**src/rtl/scan_transfer_arbiter_if.sv**
```systemverilog
// Shared-link bundle between the two scanners and the transfer arbiter.
// The arbiter connects through the slave modport; the scanner side uses master.
interface scan_transfer_arbiter_if;
  logic [3:0] count_1;
  logic [3:0] count_2;
  logic       req_1;
  logic       req_2;
  logic       xfer_done;
  logic       grant_1;
  logic       grant_2;
  logic       wake_1;
  logic       wake_2;
  logic       flush_1;
  logic       flush_2;

  modport master (
    output count_1, count_2, req_1, req_2, xfer_done,
    input  grant_1, grant_2, wake_1, wake_2, flush_1, flush_2
  );

  modport slave (
    input  count_1, count_2, req_1, req_2, xfer_done,
    output grant_1, grant_2, wake_1, wake_2, flush_1, flush_2
  );
endinterface

```
**src/rtl/scan_transfer_arbiter.sv**
```systemverilog
// Round-robin owner of a shared transfer link for two scanners, with a
// per-grant watchdog, buffer flush pulses and partner-wake commands.
module scan_transfer_arbiter #(
  parameter int FULL_LEVEL   = 10,
  parameter int WAKE_LEVEL   = 8,
  parameter int XFER_TIMEOUT = 15
) (
  input  logic                    clk,
  input  logic                    reset,
  input  logic                    start_system,
  scan_transfer_arbiter_if.slave  bus,
  output logic [2:0]              state,
  output logic                    timeout_err
);

  localparam int              TW         = (XFER_TIMEOUT > 1) ? $clog2(XFER_TIMEOUT) : 1;
  localparam logic [TW-1:0]   TIMER_LAST = TW'(XFER_TIMEOUT - 1);
  localparam logic [3:0]      FULL_L     = 4'(FULL_LEVEL);
  localparam logic [3:0]      WAKE_L     = 4'(WAKE_LEVEL);

  typedef enum logic [2:0] {
    ST_OFF    = 3'b000,
    ST_ARMED  = 3'b001,
    ST_GRANT1 = 3'b010,
    ST_GRANT2 = 3'b011
  } state_t;

  state_t         state_reg, state_next;
  logic [TW-1:0]  timer_reg, timer_next;
  logic           last2_reg, last2_next;   // 1: scanner 2 was served last
  logic           err_reg, err_next;
  logic [1:0]     flush_reg, flush_next;
  logic [1:0]     wake_reg, wake_next;

  logic [3:0]     count_vec [2];
  logic [3:0]     sat_vec   [2];
  logic [1:0]     req_vec;
  logic [1:0]     grant_vec;
  logic [1:0]     wake_vec;
  logic           cur_idx;

  assign count_vec[0] = bus.count_1;
  assign count_vec[1] = bus.count_2;
  assign req_vec      = {bus.req_2, bus.req_1};
  assign grant_vec    = {state_reg == ST_GRANT2, state_reg == ST_GRANT1};
  assign cur_idx      = (state_reg == ST_GRANT2);

  // Each scanner's wake is driven by its partner's saturated fill level.
  genvar gi;
  generate
    for (gi = 0; gi < 2; gi++) begin : g_scanner
      assign sat_vec[gi]   = (count_vec[gi] > FULL_L) ? FULL_L : count_vec[gi];
      assign wake_next[gi] = (state_reg != ST_OFF) && (sat_vec[1-gi] >= WAKE_L);
      assign wake_vec[gi]  = wake_reg[gi] & ~grant_vec[gi];
    end
  endgenerate

  always_ff @(posedge clk or negedge reset) begin
    if (!reset) begin
      state_reg <= ST_OFF;
      timer_reg <= '0;
      last2_reg <= 1'b1;
      err_reg   <= 1'b0;
      flush_reg <= 2'b00;
      wake_reg  <= 2'b00;
    end else begin
      state_reg <= state_next;
      timer_reg <= timer_next;
      last2_reg <= last2_next;
      err_reg   <= err_next;
      flush_reg <= flush_next;
      wake_reg  <= wake_next;
    end
  end

  always_comb begin
    state_next = state_reg;
    timer_next = timer_reg;
    last2_next = last2_reg;
    err_next   = err_reg;
    flush_next = 2'b00;
    case (state_reg)
      ST_OFF: begin
        timer_next = '0;
        if (start_system) state_next = ST_ARMED;
      end
      ST_ARMED: begin
        timer_next = '0;
        if (req_vec == 2'b11)   state_next = last2_reg ? ST_GRANT1 : ST_GRANT2;
        else if (req_vec[0])    state_next = ST_GRANT1;
        else if (req_vec[1])    state_next = ST_GRANT2;
      end
      ST_GRANT1, ST_GRANT2: begin
        if (bus.xfer_done) begin
          state_next          = ST_ARMED;
          timer_next          = '0;
          flush_next[cur_idx] = 1'b1;
          last2_next          = cur_idx;
        end else if (timer_reg == TIMER_LAST) begin
          state_next          = ST_ARMED;
          timer_next          = '0;
          flush_next[cur_idx] = 1'b1;
          last2_next          = cur_idx;
          err_next            = 1'b1;
        end else if (!req_vec[cur_idx]) begin
          // Requester withdrew: release the link without flushing its buffer.
          state_next = ST_ARMED;
          timer_next = '0;
        end else begin
          timer_next = timer_reg + TW'(1);
        end
      end
      default: begin
        state_next = ST_OFF;
        timer_next = '0;
      end
    endcase
  end

  assign bus.grant_1  = grant_vec[0];
  assign bus.grant_2  = grant_vec[1];
  assign bus.wake_1   = wake_vec[0];
  assign bus.wake_2   = wake_vec[1];
  assign bus.flush_1  = flush_reg[0];
  assign bus.flush_2  = flush_reg[1];
  assign state        = state_reg;
  assign timeout_err  = err_reg;

endmodule

```
**src/flat_wrapper.sv**
```systemverilog
// flat-port wrapper written by rule: the top's interface ports become plain ports
module scan_transfer_arbiter_flat 
#(
  parameter int FULL_LEVEL   = 10,
  parameter int WAKE_LEVEL   = 8,
  parameter int XFER_TIMEOUT = 15
)
  (clk, reset, start_system, state, timeout_err, bus_count_1, bus_count_2, bus_req_1, bus_req_2, bus_xfer_done, bus_grant_1, bus_grant_2, bus_wake_1, bus_wake_2, bus_flush_1, bus_flush_2);
  scan_transfer_arbiter_if bus_i ();
  input  logic clk;
  input  logic reset;
  input  logic start_system;
  output logic [2:0] state;
  output logic timeout_err;
  input wire logic [$bits(bus_i.count_1)-1:0] bus_count_1;
  input wire logic [$bits(bus_i.count_2)-1:0] bus_count_2;
  input wire logic [$bits(bus_i.req_1)-1:0] bus_req_1;
  input wire logic [$bits(bus_i.req_2)-1:0] bus_req_2;
  input wire logic [$bits(bus_i.xfer_done)-1:0] bus_xfer_done;
  output wire logic [$bits(bus_i.grant_1)-1:0] bus_grant_1;
  output wire logic [$bits(bus_i.grant_2)-1:0] bus_grant_2;
  output wire logic [$bits(bus_i.wake_1)-1:0] bus_wake_1;
  output wire logic [$bits(bus_i.wake_2)-1:0] bus_wake_2;
  output wire logic [$bits(bus_i.flush_1)-1:0] bus_flush_1;
  output wire logic [$bits(bus_i.flush_2)-1:0] bus_flush_2;
  assign bus_i.count_1 = bus_count_1;
  assign bus_i.count_2 = bus_count_2;
  assign bus_i.req_1 = bus_req_1;
  assign bus_i.req_2 = bus_req_2;
  assign bus_i.xfer_done = bus_xfer_done;
  assign bus_grant_1 = bus_i.grant_1;
  assign bus_grant_2 = bus_i.grant_2;
  assign bus_wake_1 = bus_i.wake_1;
  assign bus_wake_2 = bus_i.wake_2;
  assign bus_flush_1 = bus_i.flush_1;
  assign bus_flush_2 = bus_i.flush_2;
  scan_transfer_arbiter #(.FULL_LEVEL(FULL_LEVEL), .WAKE_LEVEL(WAKE_LEVEL), .XFER_TIMEOUT(XFER_TIMEOUT)) u_core (.clk(clk), .reset(reset), .start_system(start_system), .bus(bus_i), .state(state), .timeout_err(timeout_err));
endmodule
```
**config.mk**
```make
export PLATFORM = asap7
export DESIGN_NAME = scan_transfer_arbiter_flat
export DESIGN_NICKNAME = d
export VERILOG_FILES = /design/src/rtl/scan_transfer_arbiter_if.sv /design/src/rtl/scan_transfer_arbiter.sv /design/src/flat_wrapper.sv
export SDC_FILE = /design/constraint.sdc
export NUM_CORES = 1
export LEC_CHECK = 0
export ABC_CLOCK_PERIOD_IN_PS = 200
export BUFFER_PORTS_ARGS = -buffer_cell BUFx2_ASAP7_75t_R
export CORE_MARGIN = 1.2
export CORE_UTILIZATION = 45
export CORNER = TC
export DETAILED_ROUTE_END_ITERATION = 12
export PLACE_DENSITY = 0.76
export SYNTH_ARGS = -nofsm -noshare
export SYNTH_HDL_FRONTEND = slang
export SYNTH_SLANG_ARGS = --single-unit
```
**constraint.sdc**
```tcl
# times in ps, capacitances in fF
create_clock -name clk -period 200 [get_ports clk]
set_input_delay 10 -clock clk [delete_from_list [all_inputs] [get_ports clk]]
set_output_delay 10 -clock clk [all_outputs]
set_load 5 [all_outputs]
```
Word-level counts from Yosys, hierarchy flattened:

Index checks and enable logic that the tools add are counted.

* memories kept: 0
* bits in registers: 13
* output and inout port bits: 10
* bits in latches: 0
* memory bits (read-only): 0
* bits of input ports: 14
* word-level logic and storage cells: 60
* RAM bits: 0

* divide/modulo/power cells: 0
* $mul: 0
* order comparisons: 6
* reduce and logical (&&, ||, !) cells: 10
* shifts and indexed selects: 0
* equality and inequality tests: 8
* mux-type cells: 24
* bitwise gates (word level): 5
* $add $sub $neg: 1

Operators with widths (count)
* 2-to-1 mux 4 bit: 6
* 2-to-1 mux 3 bit: 7
* one-hot mux 3 bit (3 select lines): 1
* greater-or-equal comparator 4 bit (second input constant): 2
* greater-than comparator 4 bit (second input constant): 2
* inequality test 4 x 3 -> 1 bit (second input constant): 2
* equality test 3 x 2 -> 1 bit (second input constant): 2
* 2-to-1 mux 1 bit: 6
* 2-to-1 mux 2 bit: 3
* AND reduction 3 bit: 2
* adder 4 x 1 -> 4 bit (second input constant): 1
* equality test 4 bit (second input constant): 1
* equality test 3 x 1 -> 1 bit (second input constant): 1
* logical AND 1 bit: 3
* logical NOT 3 bit: 1
* inverter 1 bit: 3
* nonzero test 3 bit: 1
* AND 1 bit: 2
* equality test 2 bit (second input constant): 1
* < comparator 1 x 2 -> 1 bit (second input constant): 1
* inequality test 2 bit (second input constant): 1
* AND reduction 2 bit: 1
* nonzero test 2 bit: 1
* OR reduction 2 bit: 1
* other kinds (2): 2

Longest topological paths before layout:

Gate-level depths: netlist of the first run.

* word-level depth: 8
* gate-level depth with buffers: 5
* mapped depth without buffers: 4

Worst setup path after synthesis of the first run:

No wires, ideal clock.

* path kind: register to register
* start: register u_core.state_reg[1] (netlist: u_core.state[1])
* end: register u_core.timer_reg[2]
* setup slack: -18.8 ps
* path buffers: 1
* data arrival time: 199.9 ps
* cell stages (with the launch flop): 6
* required time: 181.1 ps
* clock period less this slack: 218.8 ps
* library setup time: 18.9 ps
* cell sequence: DFFASRHQNx1 BUFx12f NOR2x2 OA31x2 AND2x2 AND3x4

* longest elaborated chain between the ends: 7
* elaborated cells on any way between the ends: 9
* classes of those cells: eq/ne (2); mux (6); reduce/logical (1)

Ends and longest elaborated chain
* from (decl): line scan_transfer_arbiter.sv:28 `state_t state_reg, state_next;`
* from (signal assigned): line scan_transfer_arbiter.sv:67 `state_reg <= state_next;`
* equality test 3 x 2 -> 1 bit: line scan_transfer_arbiter.sv:46, scan_transfer_arbiter.sv:82
* 2-to-1 mux 1 bit (not written as such) (2 in a row): line scan_transfer_arbiter.sv:105 `end else if (!req_vec[cur_idx]) begin`
* 2-to-1 mux 4 bit: line scan_transfer_arbiter.sv:105
* 2-to-1 mux 4 bit: line scan_transfer_arbiter.sv:99 `end else if (timer_reg == TIMER_LAST) begin`
* 2-to-1 mux 4 bit: line scan_transfer_arbiter.sv:94 `if (bus.xfer_done) begin`
* 2-to-1 mux 4 bit *: line scan_transfer_arbiter.sv:82 `case (state_reg)`
* net u_core.timer_next[2]: line scan_transfer_arbiter.sv:29 `logic [TW-1:0] timer_reg, timer_next;`
* to (signal assigned): line scan_transfer_arbiter.sv:68 `timer_reg <= timer_next;`
* to (decl): line scan_transfer_arbiter.sv:29

Mark *: on every way through the listed nets, which the timed path passes. The rest lies on a longest branch. The select of a mux whose other input is x is not followed.
A chain may end at the register's enable or synchronous reset.

Worst setup path after layout of the first run:

* start: register u_core.state_reg[0] (netlist: u_core.state[0])
* end: register u_core.timer_reg[3]

The elaborated chain is that of the path after synthesis.

==> flow_summary.json, run 1 <==
{
  "ioPinCount": 24,
  "cts_buffers": 3,
  "relSlewSlack_pct": 83.26,
  "dp.final_hpwl_um": 131.7,
  "avgSynthCellArea_um2": 0.1622,
  "drv_slew": 0,
  "seq_area_frac_synth_pct": 49.21,
  "r2r_slack_ps": -9,
  "critPathKind": "register to register",
  "nets": 122,
  "yosys-top-cells-area": "DFFASRHQNx1, AND2x2, XOR2x2",
  "timing.final.ws_setup_ps": -8.788,
  "start_util_pct": 47.74,
  "hold_path_depth": 3,
  "tightest_slew_ps": 53.58,
  "drc_errors": 0,
  "cpMostUsedCell": "BUFx6f",
  "setup_viol": 10,
  "drt-pass1-iter-count": 2,
  "rr_worst_depth": 6,
  "routedWlPerCell_um": 1.283,
  "cts_max_level": 1,
  "drive_gt1_share_pct": 58.49,
  "die-height_um": 6.932,
  "synth-seq-cells": 12,
  "fp.coreArea_um2": 19.36,
  "clock_latency_ps": 40,
  "final_util_pct": 72.89,
  "hold_viol": 0,
  "grt_max_degree": 13,
  "max_cap_viol_count": 0,
  "fin_crit_sh_pct": 104.4,
  "largest_reg_flops": 4,
  "wirelength_m2_um": 59,
  "drt_iter0_drc": 17,
  "yosysTopAreaCellShare_pct": 49.21,
  "grt_pass1_vias": 709,
  "cp_slowest_cell": "DFFASRHQNx1",
  "static-leakage-power_nw": 11.13,
  "syn_inst": 57,
  "grt_first_pass_wirelength_um": 314,
  "grt_usage_pct": 5.155,
  "min_period_ps": 208.8,
  "synthDistinctLibCells": 27,
  "crit_chain": "BUFx6f -> BUFx6f -> OA21x2 -> AO21x1 -> BUFx3 -> AND3x1",
  "slowest_delay_ps": 65,
  "finalWirelength_um": 177,
  "n_antenna_cell": 0,
  "skew_ps": 2.686,
  "whs_endpoint": "u_core.state[0]",
  "cts_tree": "built",
  "rsz0062_at_grt": "true",
  "cp-start-kind": "register",
  "ir_drop_mv": 11.95,
  "wl_m3_um": 92,
  "r2r_start": "u_core.state[0]",
  "overflow": 0,
  "detail-route-antenna-nets": 0,
  "gp_congestion": 0.4744,
  "yosysWarnings": 1,
  "path_clk_slew_ps": 20,
  "port_buffers": 16,
  "viasPerCell": 4.978,
  "holdCritStartpoint": "bus_req_1",
  "powerDensity_nw_per_um2": 27290,
  "rows": 16,
  "cp_max_fo": 3,
  "end_kind": "register",
  "fmax_ghz": 4.790,
  "status": "finished, violations left",
  "reg2reg_to": "u_core.timer_reg[3]",
  "maxUsedRoutingLayer": "M5",
  "synth.cell_area_um2": 9.244,
  "synth_area_leader_cell": "DFFASRHQNx1",
  "wl_m4_um": 17,
  "final_cell_mix": "BUFx2, BUFx3, DFFASRHQNx1, TIEHIx1, BUFx6f",
  "crit_required_ps": 223,
  "hp-class": "primary input to register",
  "areaGrowthSynthToFinish_pct": 52.68,
  "clockBufferDepth": 2,
  "final_common_cell": "BUFx2",
  "die_w_um": 6.932,
  "clock_sinks": 12,
  "violations": "setup timing",
  "cp.arrival_ps": 232,
  "pre_cts_ws_ps": -11.03,
  "vias": 687,
  "cts_root_buf": "BUFx2",
  "die-area_um2": 48.05
}
## Yosys cell counts
library cell	number
DFFASRHQNx1	12
AOI21x1	2
BUFx2	1
INVx1	6
OA211x2	1
OR5x2	1
NAND2x1	3
AO21x1	1
BUFx12f	1
AND3x4	1
NOR2x1	3
BUFx4f	1
AND4x1	1
NOR2x2	2
NOR3x2	1
OR3x1	1
AND3x1	3
OR2x2	3
OAI21x1	1
AND2x2	4
OA31x2	1
XOR2x2	2
TIEHIx1	1
INVx2	1
TIELOx1	1
OA21x2	1
AO22x1	1
## cell families (layout without fill, tap and decap cells)
kind of cell | count (synthesis) | after routing | synth area share (%)
other cells | 2 | 13 | 0.9464
buf+inv | 10 | 48 | 8.360
flops | 12 | 12 | 49.21
simple gates | 23 | 23 | 27.13
compound gates | 8 | 8 | 10.88
xor+xnor | 2 | 2 | 3.470
## per-stage QoR
| stage | total power [mW] | std cells | area [um2] | hold slack [ps] | setup TNS, ps |
|---|---|---|---|---|---|
| after global placement | 0.2879 | 123 | 12.36 | 15.78 | -30.52 |
| after detailed placement | 0.2895 | 123 | 12.36 | 16.01 | -50.49 |
| after floorplan | 0.2461 | 68 | 9.842 | -16.67 | -59.98 |
| after global routing | 0.3989 | 138 | 14.11 | 1.762 | -118.2 |
| after CTS | 0.3704 | 138 | 13.89 | 1.253 | -38.57 |
| final | 0.3852 | 138 | 14.11 | 1.792 | -57.17 |
## worst max path at each step
stage                    startpoint             endpoint  slack, ps
floorplan           u_core.state[1]  u_core.timer_reg[2]        -19
global placement    u_core.state[1]  u_core.timer_reg[2]         -8
detailed placement  u_core.state[1]  u_core.timer_reg[2]        -11
CTS                 u_core.state[0]           bus_wake_2         -6
global route        u_core.state[1]  u_core.timer_reg[0]        -15
finish              u_core.state[0]  u_core.timer_reg[3]         -9
## critical path, delay by kind of cell (launching register included)
kind	cells	cell delay (ps)
AND/OR/NAND/NOR	1	25
flip-flops	1	65
AO/OA/AOI/OAI	2	40
buffers and inverters	3	61
## power breakdown
group / total, mW / internal (mW) / switching (mW)
Clock: 0.0366 / 0.0155 / 0.0211
Sequential: 0.0930 / 0.0820 / 0.0110
Combinational: 0.256 / 0.129 / 0.126
## area by class of cell
class	count	area, um2
fill	87	5.249
clock buffer	3	0.2187
timing repair buffer	38	3.485
inverter	7	0.3353
tap	32	0.9331
multi-input combinational	33	4.024
tie	13	0.5686
sequential	12	4.549
## repair_timing
item	CTS	global route
endpoints found under the hold margin	15	0
cloned	0	0
setup endpoints to repair	12	13
hold buffers	6	0
pin swaps	4	1
gates resized for setup	10	7
setup buffers	6	0
## routing by layer
metal | GRT usage [%] | vias up
M1 | - | 265
M2 | 10.34 | 361
M3 | 10.10 | 47
M4 | 2.142 | 14
M5 | 2.639 | 0
M6 | 0 | 0
M7 | 0 | -
Note: power is estimated with default switching activity, not from simulation.
==> run 2, diff against run 1 <==
--- a/config.mk
+++ b/config.mk
@@ -5,13 +5,15 @@
 export SDC_FILE = /design/constraint.sdc
 export NUM_CORES = 1
 export LEC_CHECK = 0
-export ABC_CLOCK_PERIOD_IN_PS = 200
+export ABC_CLOCK_PERIOD_IN_PS = 190
 export BUFFER_PORTS_ARGS = -buffer_cell BUFx2_ASAP7_75t_R
+export CELL_PAD_IN_SITES_DETAIL_PLACEMENT = 0
+export CELL_PAD_IN_SITES_GLOBAL_PLACEMENT = 1
 export CORE_MARGIN = 1.2
-export CORE_UTILIZATION = 45
+export CORE_UTILIZATION = 35
 export CORNER = TC
 export DETAILED_ROUTE_END_ITERATION = 12
-export PLACE_DENSITY = 0.76
+export PLACE_DENSITY_LB_ADDON = 0.1
 export SYNTH_ARGS = -nofsm -noshare
 export SYNTH_HDL_FRONTEND = slang
 export SYNTH_SLANG_ARGS = --single-unit
==> constraint.sdc (replaced) <==
# times in ps, capacitances in fF
create_clock -name clk -period 190 [get_ports clk]
set_input_delay 9.5 -clock clk [delete_from_list [all_inputs] [get_ports clk]]
set_output_delay 9.5 -clock clk [all_outputs]
set_load 5 [all_outputs]
==> run 2 against run 1 <==
Net effect: clock power increased by 60%; flip-flop and latch count unchanged; die area increased by 18%; the flow still finishes with violations (setup timing); first-iteration DRC count decreased by 65%; sequential power increased by 9%; via count decreased by 2.2%; largest cell class unchanged; hold slack improved by 1.2 ps; count of clock-buffer cells in the layout increased by 1; cell count increased by 7.2%; clock skew increased by 0.42 ps; critical path type unchanged.
==> flow_summary.json, run 2 (synthesized netlist as in run 1, its figures left out) <==
{
  "status": "finished, violations left",
  "violations": "setup timing",
  "timing.final.ws_setup_ps": -21.78,
  "end_kind": "register",
  "cts_root_buf": "BUFx2",
  "grt_usage_pct": 3.750,
  "cp.arrival_ps": 237,
  "die-area_um2": 56.84,
  "finalWirelength_um": 158,
  "die_w_um": 7.539,
  "rows": 18,
  "gp_congestion": 0.4574,
  "drive_gt1_share_pct": 60.71,
  "clock_latency_ps": 41,
  "crit_required_ps": 215,
  "path_clk_slew_ps": 22,
  "port_buffers": 16,
  "cts_tree": "built",
  "cp_slowest_cell": "DFFASRHQNx1",
  "fin_crit_sh_pct": 111.5,
  "ir_drop_mv": 14.73,
  "wirelength_m2_um": 66,
  "slowest_delay_ps": 76,
  "hold_slack_ps": 2.974,
  "tightest_slew_ps": 56.12,
  "relSlewSlack_pct": 82.46,
  "n_antenna_cell": 0,
  "setup_viol": 13,
  "wl_m4_um": 11,
  "detail-route-antenna-nets": 0,
  "rsz0062_at_grt": "true",
  "fillers": 138,
  "drt_iter0_drc": 6,
  "hp-class": "primary input to register",
  "grt_pass1_vias": 645,
  "hold_viol": 0,
  "critPathKind": "register to register",
  "dp.final_hpwl_um": 119.6,
  "start_util_pct": 37.47,
  "vias": 672,
  "powerDensity_nw_per_um2": 29280,
  "static-leakage-power_nw": 11.82,
  "cp-start-kind": "register",
  "final_common_cell": "BUFx2",
  "grt_max_degree": 13,
  "cts_buffers": 3,
  "grt_first_pass_wirelength_um": 265,
  "nets": 127,
  "crit_family": "flip-flops",
  "wl_m3_um": 72,
  "drc_errors": 0,
  "overflow": 0,
  "skew_ps": 3.109,
  "fmax_ghz": 4.722,
  "clockBufferDepth": 2,
  "min_period_ps": 211.8,
  "drv_slew": 0,
  "areaGrowthSynthToFinish_pct": 59.62,
  "final_cell_mix": "BUFx2, BUFx3, DFFASRHQNx1, TIEHIx1",
  "ioPinCount": 24,
  "clock_sinks": 12,
  "crit_chain": "BUFx3 -> OA21x2 -> AO21x1 -> AND2x2 -> AND3x4",
  "viasPerCell": 4.541,
  "largest_reg_flops": 4,
  "drt-pass1-iter-count": 2,
  "pre_cts_ws_ps": -11.41,
  "finalSetupTns_ps": -177.8,
  "routedWlPerCell_um": 1.068,
  "die-height_um": 7.539,
  "cp_max_fo": 4,
  "crit_buf_inv": 1,
  "max_cap_viol_count": 0,
  "cts_max_level": 1,
  "fp.coreArea_um2": 24.67
}
[run 2: final cells by class]
type | instances | area, um2 | area share [%]
flip-flops and latches | 12 | 4.549 | 30.83
clock buffers | 4 | 0.3937 | 2.668
well taps | 36 | 1.050 | 7.115
inverters | 7 | 0.3645 | 2.470
multi-input cells | 33 | 3.966 | 26.88
repair buffers | 43 | 3.864 | 26.19
tie cells | 13 | 0.5686 | 3.854
[run 2: timing repair]
item | CTS | global route
gates resized for setup | 17 | 4
cloned | 0 | 0
endpoints found under the hold margin | 16 | 0
pin swaps | 3 | 1
endpoints found under the setup margin | 14 | 14
hold buffers | 7 | 0
setup buffers | 6 | 1
[run 2: worst paths after layout]
| path | startpoint | endpoint | slack, ps | cells past startpoint |
|---|---|---|---|---|
| max in group asynchronous | reset | u_core.last2_reg | 139 | 4 |
| worst min register to register | u_core.timeout_err | u_core.timeout_err | 54 | 1 |
| min in group asynchronous | reset | u_core.timer_reg[1] | 13 | 4 |
| worst max register to register | u_core.state[0] | u_core.timer_reg[2] | -22 | 5 |
| worst min-delay path | start_system | u_core.state[0] | 3 | 4 |
| worst max-delay path | u_core.state[0] | u_core.timer_reg[2] | -22 | 5 |
[run 2: report_power, final]
group          switching (mW)  internal, mW  leakage [nW]
Combinational           0.129         0.143          9.38
Clock                  0.0250        0.0337         0.443
Sequential             0.0143        0.0862          2.00
[run 2: layer usage]
metal	up-vias	global-route usage, %	share of wire, %
M7	-	0	0
M6	0	0	0
M5	0	2.355	5.1
M4	13	2.010	7.0
M3	26	6.513	46
M2	357	7.776	42
M1	276	-	-
[run 2: worst register-to-register path: stages, from the launching register on]
cell	delay [ps]
DFFASRHQNx1	76
BUFx3	31
OA21x2	23
AO21x1	18
AND2x2	24
AND3x4	25
[run 2: per-stage QoR]
stage	utilization (%)	instance area [um2]	cells	total power, mW
floorplan	-	9.842	68	0.2591
global placement	51.65	12.74	130	0.3108
detailed placement	51.65	12.74	130	0.3110
CTS	58.98	14.55	147	0.4218
global route	59.81	14.76	148	0.4494
finish	59.81	14.76	148	0.4320
==> run 3, diff against run 2 <==
--- a/config.mk
+++ b/config.mk
@@ -10,8 +10,9 @@
 export CELL_PAD_IN_SITES_DETAIL_PLACEMENT = 0
 export CELL_PAD_IN_SITES_GLOBAL_PLACEMENT = 1
 export CORE_MARGIN = 1.2
-export CORE_UTILIZATION = 35
+export CORE_UTILIZATION = 37
 export CORNER = TC
+export CTS_BUF_LIST = BUFx2_ASAP7_75t_R
 export DETAILED_ROUTE_END_ITERATION = 12
 export PLACE_DENSITY_LB_ADDON = 0.1
 export SYNTH_ARGS = -nofsm -noshare
==> run 3 against run 2 <==
Net effect: the run still ends with setup timing unresolved; clock power decreased by 27%; total power fell by 6.2%; largest cell class unchanged; register-to-register slack gained 4 ps; sequential power about the same; sequential share of layout area is 0.72 points higher; maximum frequency is 0.83% higher; count of clock-buffer cells in the layout fell by 1; clock skew about the same; routed wire length grew 1.9%; cell area decreased by 2.3%; first-iteration DRC count rose to 2.5 times the previous value; combinational power is 3% lower.
==> flow_summary.json, run 3 (synthesized netlist as in run 1, its figures left out) <==
{
  "post_dp_cell_area_um2": 12.48,
  "rr_worst_depth": 6,
  "die-area_um2": 54.73,
  "cts_max_level": 1,
  "seq_area_um2": 4.549,
  "rows": 17,
  "drv_slew": 0,
  "routedWlPerCell_um": 1.126,
  "port_buffers": 16,
  "nets": 124,
  "ioPinCount": 24,
  "status": "finished, violations left",
  "grt_pass1_vias": 680,
  "max_cap_viol_count": 0,
  "dp.final_hpwl_um": 129.8,
  "vias": 658,
  "min_period_ps": 210.0,
  "fillers": 124,
  "r2r_start": "u_core.state[1]",
  "violations": "setup timing",
  "largest_reg_flops": 4,
  "gp_congestion": 0.4547,
  "fp.coreArea_um2": 22.56,
  "final_util_pct": 63.93,
  "multi_input_area_um2": 4.024,
  "drt_iter0_drc": 15,
  "end_kind": "output port",
  "cts_tree": "built",
  "finalSetupTns_ps": -162.2,
  "areaGrowthSynthToFinish_pct": 55.99,
  "tightest_slew_ps": 55.33,
  "cp.arrival_ps": 201,
  "detail-route-antenna-nets": 0,
  "die-height_um": 7.398,
  "netSwitchingFraction_pct": 41.07,
  "drc_errors": 0,
  "timing.final.ws_setup_ps": -20.05,
  "clock_latency_ps": 42,
  "cp-start-kind": "register",
  "drive_gt1_share_pct": 58.72,
  "grt_first_pass_wirelength_um": 274,
  "powerDensity_nw_per_um2": 28100,
  "n_antenna_cell": 0,
  "viasPerCell": 4.601,
  "critPathKind": "register to output port",
  "hp-class": "primary input to register",
  "fin_crit_sh_pct": 110.6,
  "fmax_ghz": 4.761,
  "static-leakage-power_nw": 11.47,
  "cp_max_fo": 5,
  "hold_viol": 0,
  "r2r_slack_ps": -18,
  "clock_sinks": 12,
  "setup_viol": 13,
  "comb_power_share_pct": 65.2,
  "final_cell_mix": "BUFx2, BUFx3, DFFASRHQNx1, TIEHIx1, BUFx6f",
  "power_frac_clock_pct": 10.6,
  "relSlewSlack_pct": 82.71,
  "rsz0062_at_grt": "true",
  "clockBufferDepth": 2,
  "cts_root_buf": "BUFx2",
  "drt-pass1-iter-count": 2,
  "p_int_mw": 0.2388,
  "final_common_cell": "BUFx2",
  "start_util_pct": 40.98,
  "skew_ps": 3.122,
  "cts_buffers": 3,
  "power_frac_seq_pct": 24.2,
  "critical_path.endpoint": "bus_wake_2",
  "overflow": 0,
  "startpoint": "u_core.state[1]",
  "crit_required_ps": 181,
  "hold_path_depth": 3,
  "finalInstanceArea_um2": 14.42,
  "path_clk_slew_ps": 24,
  "switching_power_mw": 0.1664,
  "reg2reg_to": "u_core.timer_reg[0]",
  "finalWirelength_um": 161,
  "ir_drop_mv": 11.32,
  "die_w_um": 7.398,
  "grt_usage_pct": 4.230,
  "grt_max_degree": 13
}
==> run 3: worst min-delay path by stage <==
stage,start,end
2_1_floorplan,reset,u_core.last2_reg
5_1_grt,bus_count_1[3],u_core.wake_reg[1]
4_1_cts,bus_count_2[3],u_core.wake_reg[0]
3_5_place_dp,reset,u_core.timer_reg[1]
6_report,bus_count_1[3],u_core.wake_reg[1]
3_3_place_gp,reset,u_core.timer_reg[2]
==> run 3: what timing repair did <==
item | in CTS | in global routing
hold endpoints to repair | 16 | 1
pin swaps | 6 | 4
setup buffers | 5 | 1
gates resized for setup | 13 | 6
hold buffers | 7 | 1
endpoints found under the setup margin | 14 | 14
cloned | 0 | 0
==> run 3: power by group through the flow <==
stage               combinational (mW)  sequential [mW]  clock, mW
CTS                              0.248           0.0982     0.0438
finish                           0.264           0.0979     0.0430
floorplan                        0.157            0.102          0
global route                     0.278           0.0994     0.0466
detailed placement               0.202            0.103          0
global placement                 0.202            0.103          0
==> run 3: worst max-delay path, cell delays in order (launching register included) <==
cell	delay (ps)
DFFASRHQNx1	68
BUFx6f	27
NOR2x2	13
BUFx6f	17
NOR2x1	8
BUFx3	24
==> run 3: per-layer routing <==
layer | wire (um) | up-vias | track usage, %
M7 | 0 | - | 0
M4 | 11 | 12 | 1.675
M5 | 12 | 0 | 3.028
M2 | 66 | 347 | 8.680
M1 | - | 270 | -
M6 | 0 | 0 | 0
M3 | 70 | 29 | 7.632
==> run 3: final cells by class <==
class / instances / share of cell area, %
clock buffers: 3 / 1.517
clock inverters: 1 / 0.4044
inverters: 7 / 2.427
multi-input cells: 33 / 27.91
flip-flops and latches: 12 / 31.55
well taps: 34 / 6.876
tie cells: 13 / 3.943
repair buffers: 40 / 25.38
==> run 3: metrics by stage <==
step / worst slack (ps) / cells / hold WS, ps / total power, mW
2_1_floorplan: -28.84 / 68 / -17.17 / 0.2591
3_3_place_gp: -14.85 / 125 / 16.03 / 0.3047
3_5_place_dp: -15.54 / 125 / 15.93 / 0.3056
4_1_cts: -20.15 / 141 / 1.470 / 0.3895
5_1_grt: -29.58 / 143 / 0.7119 / 0.4235
6_report: -20.05 / 143 / 1.785 / 0.4052
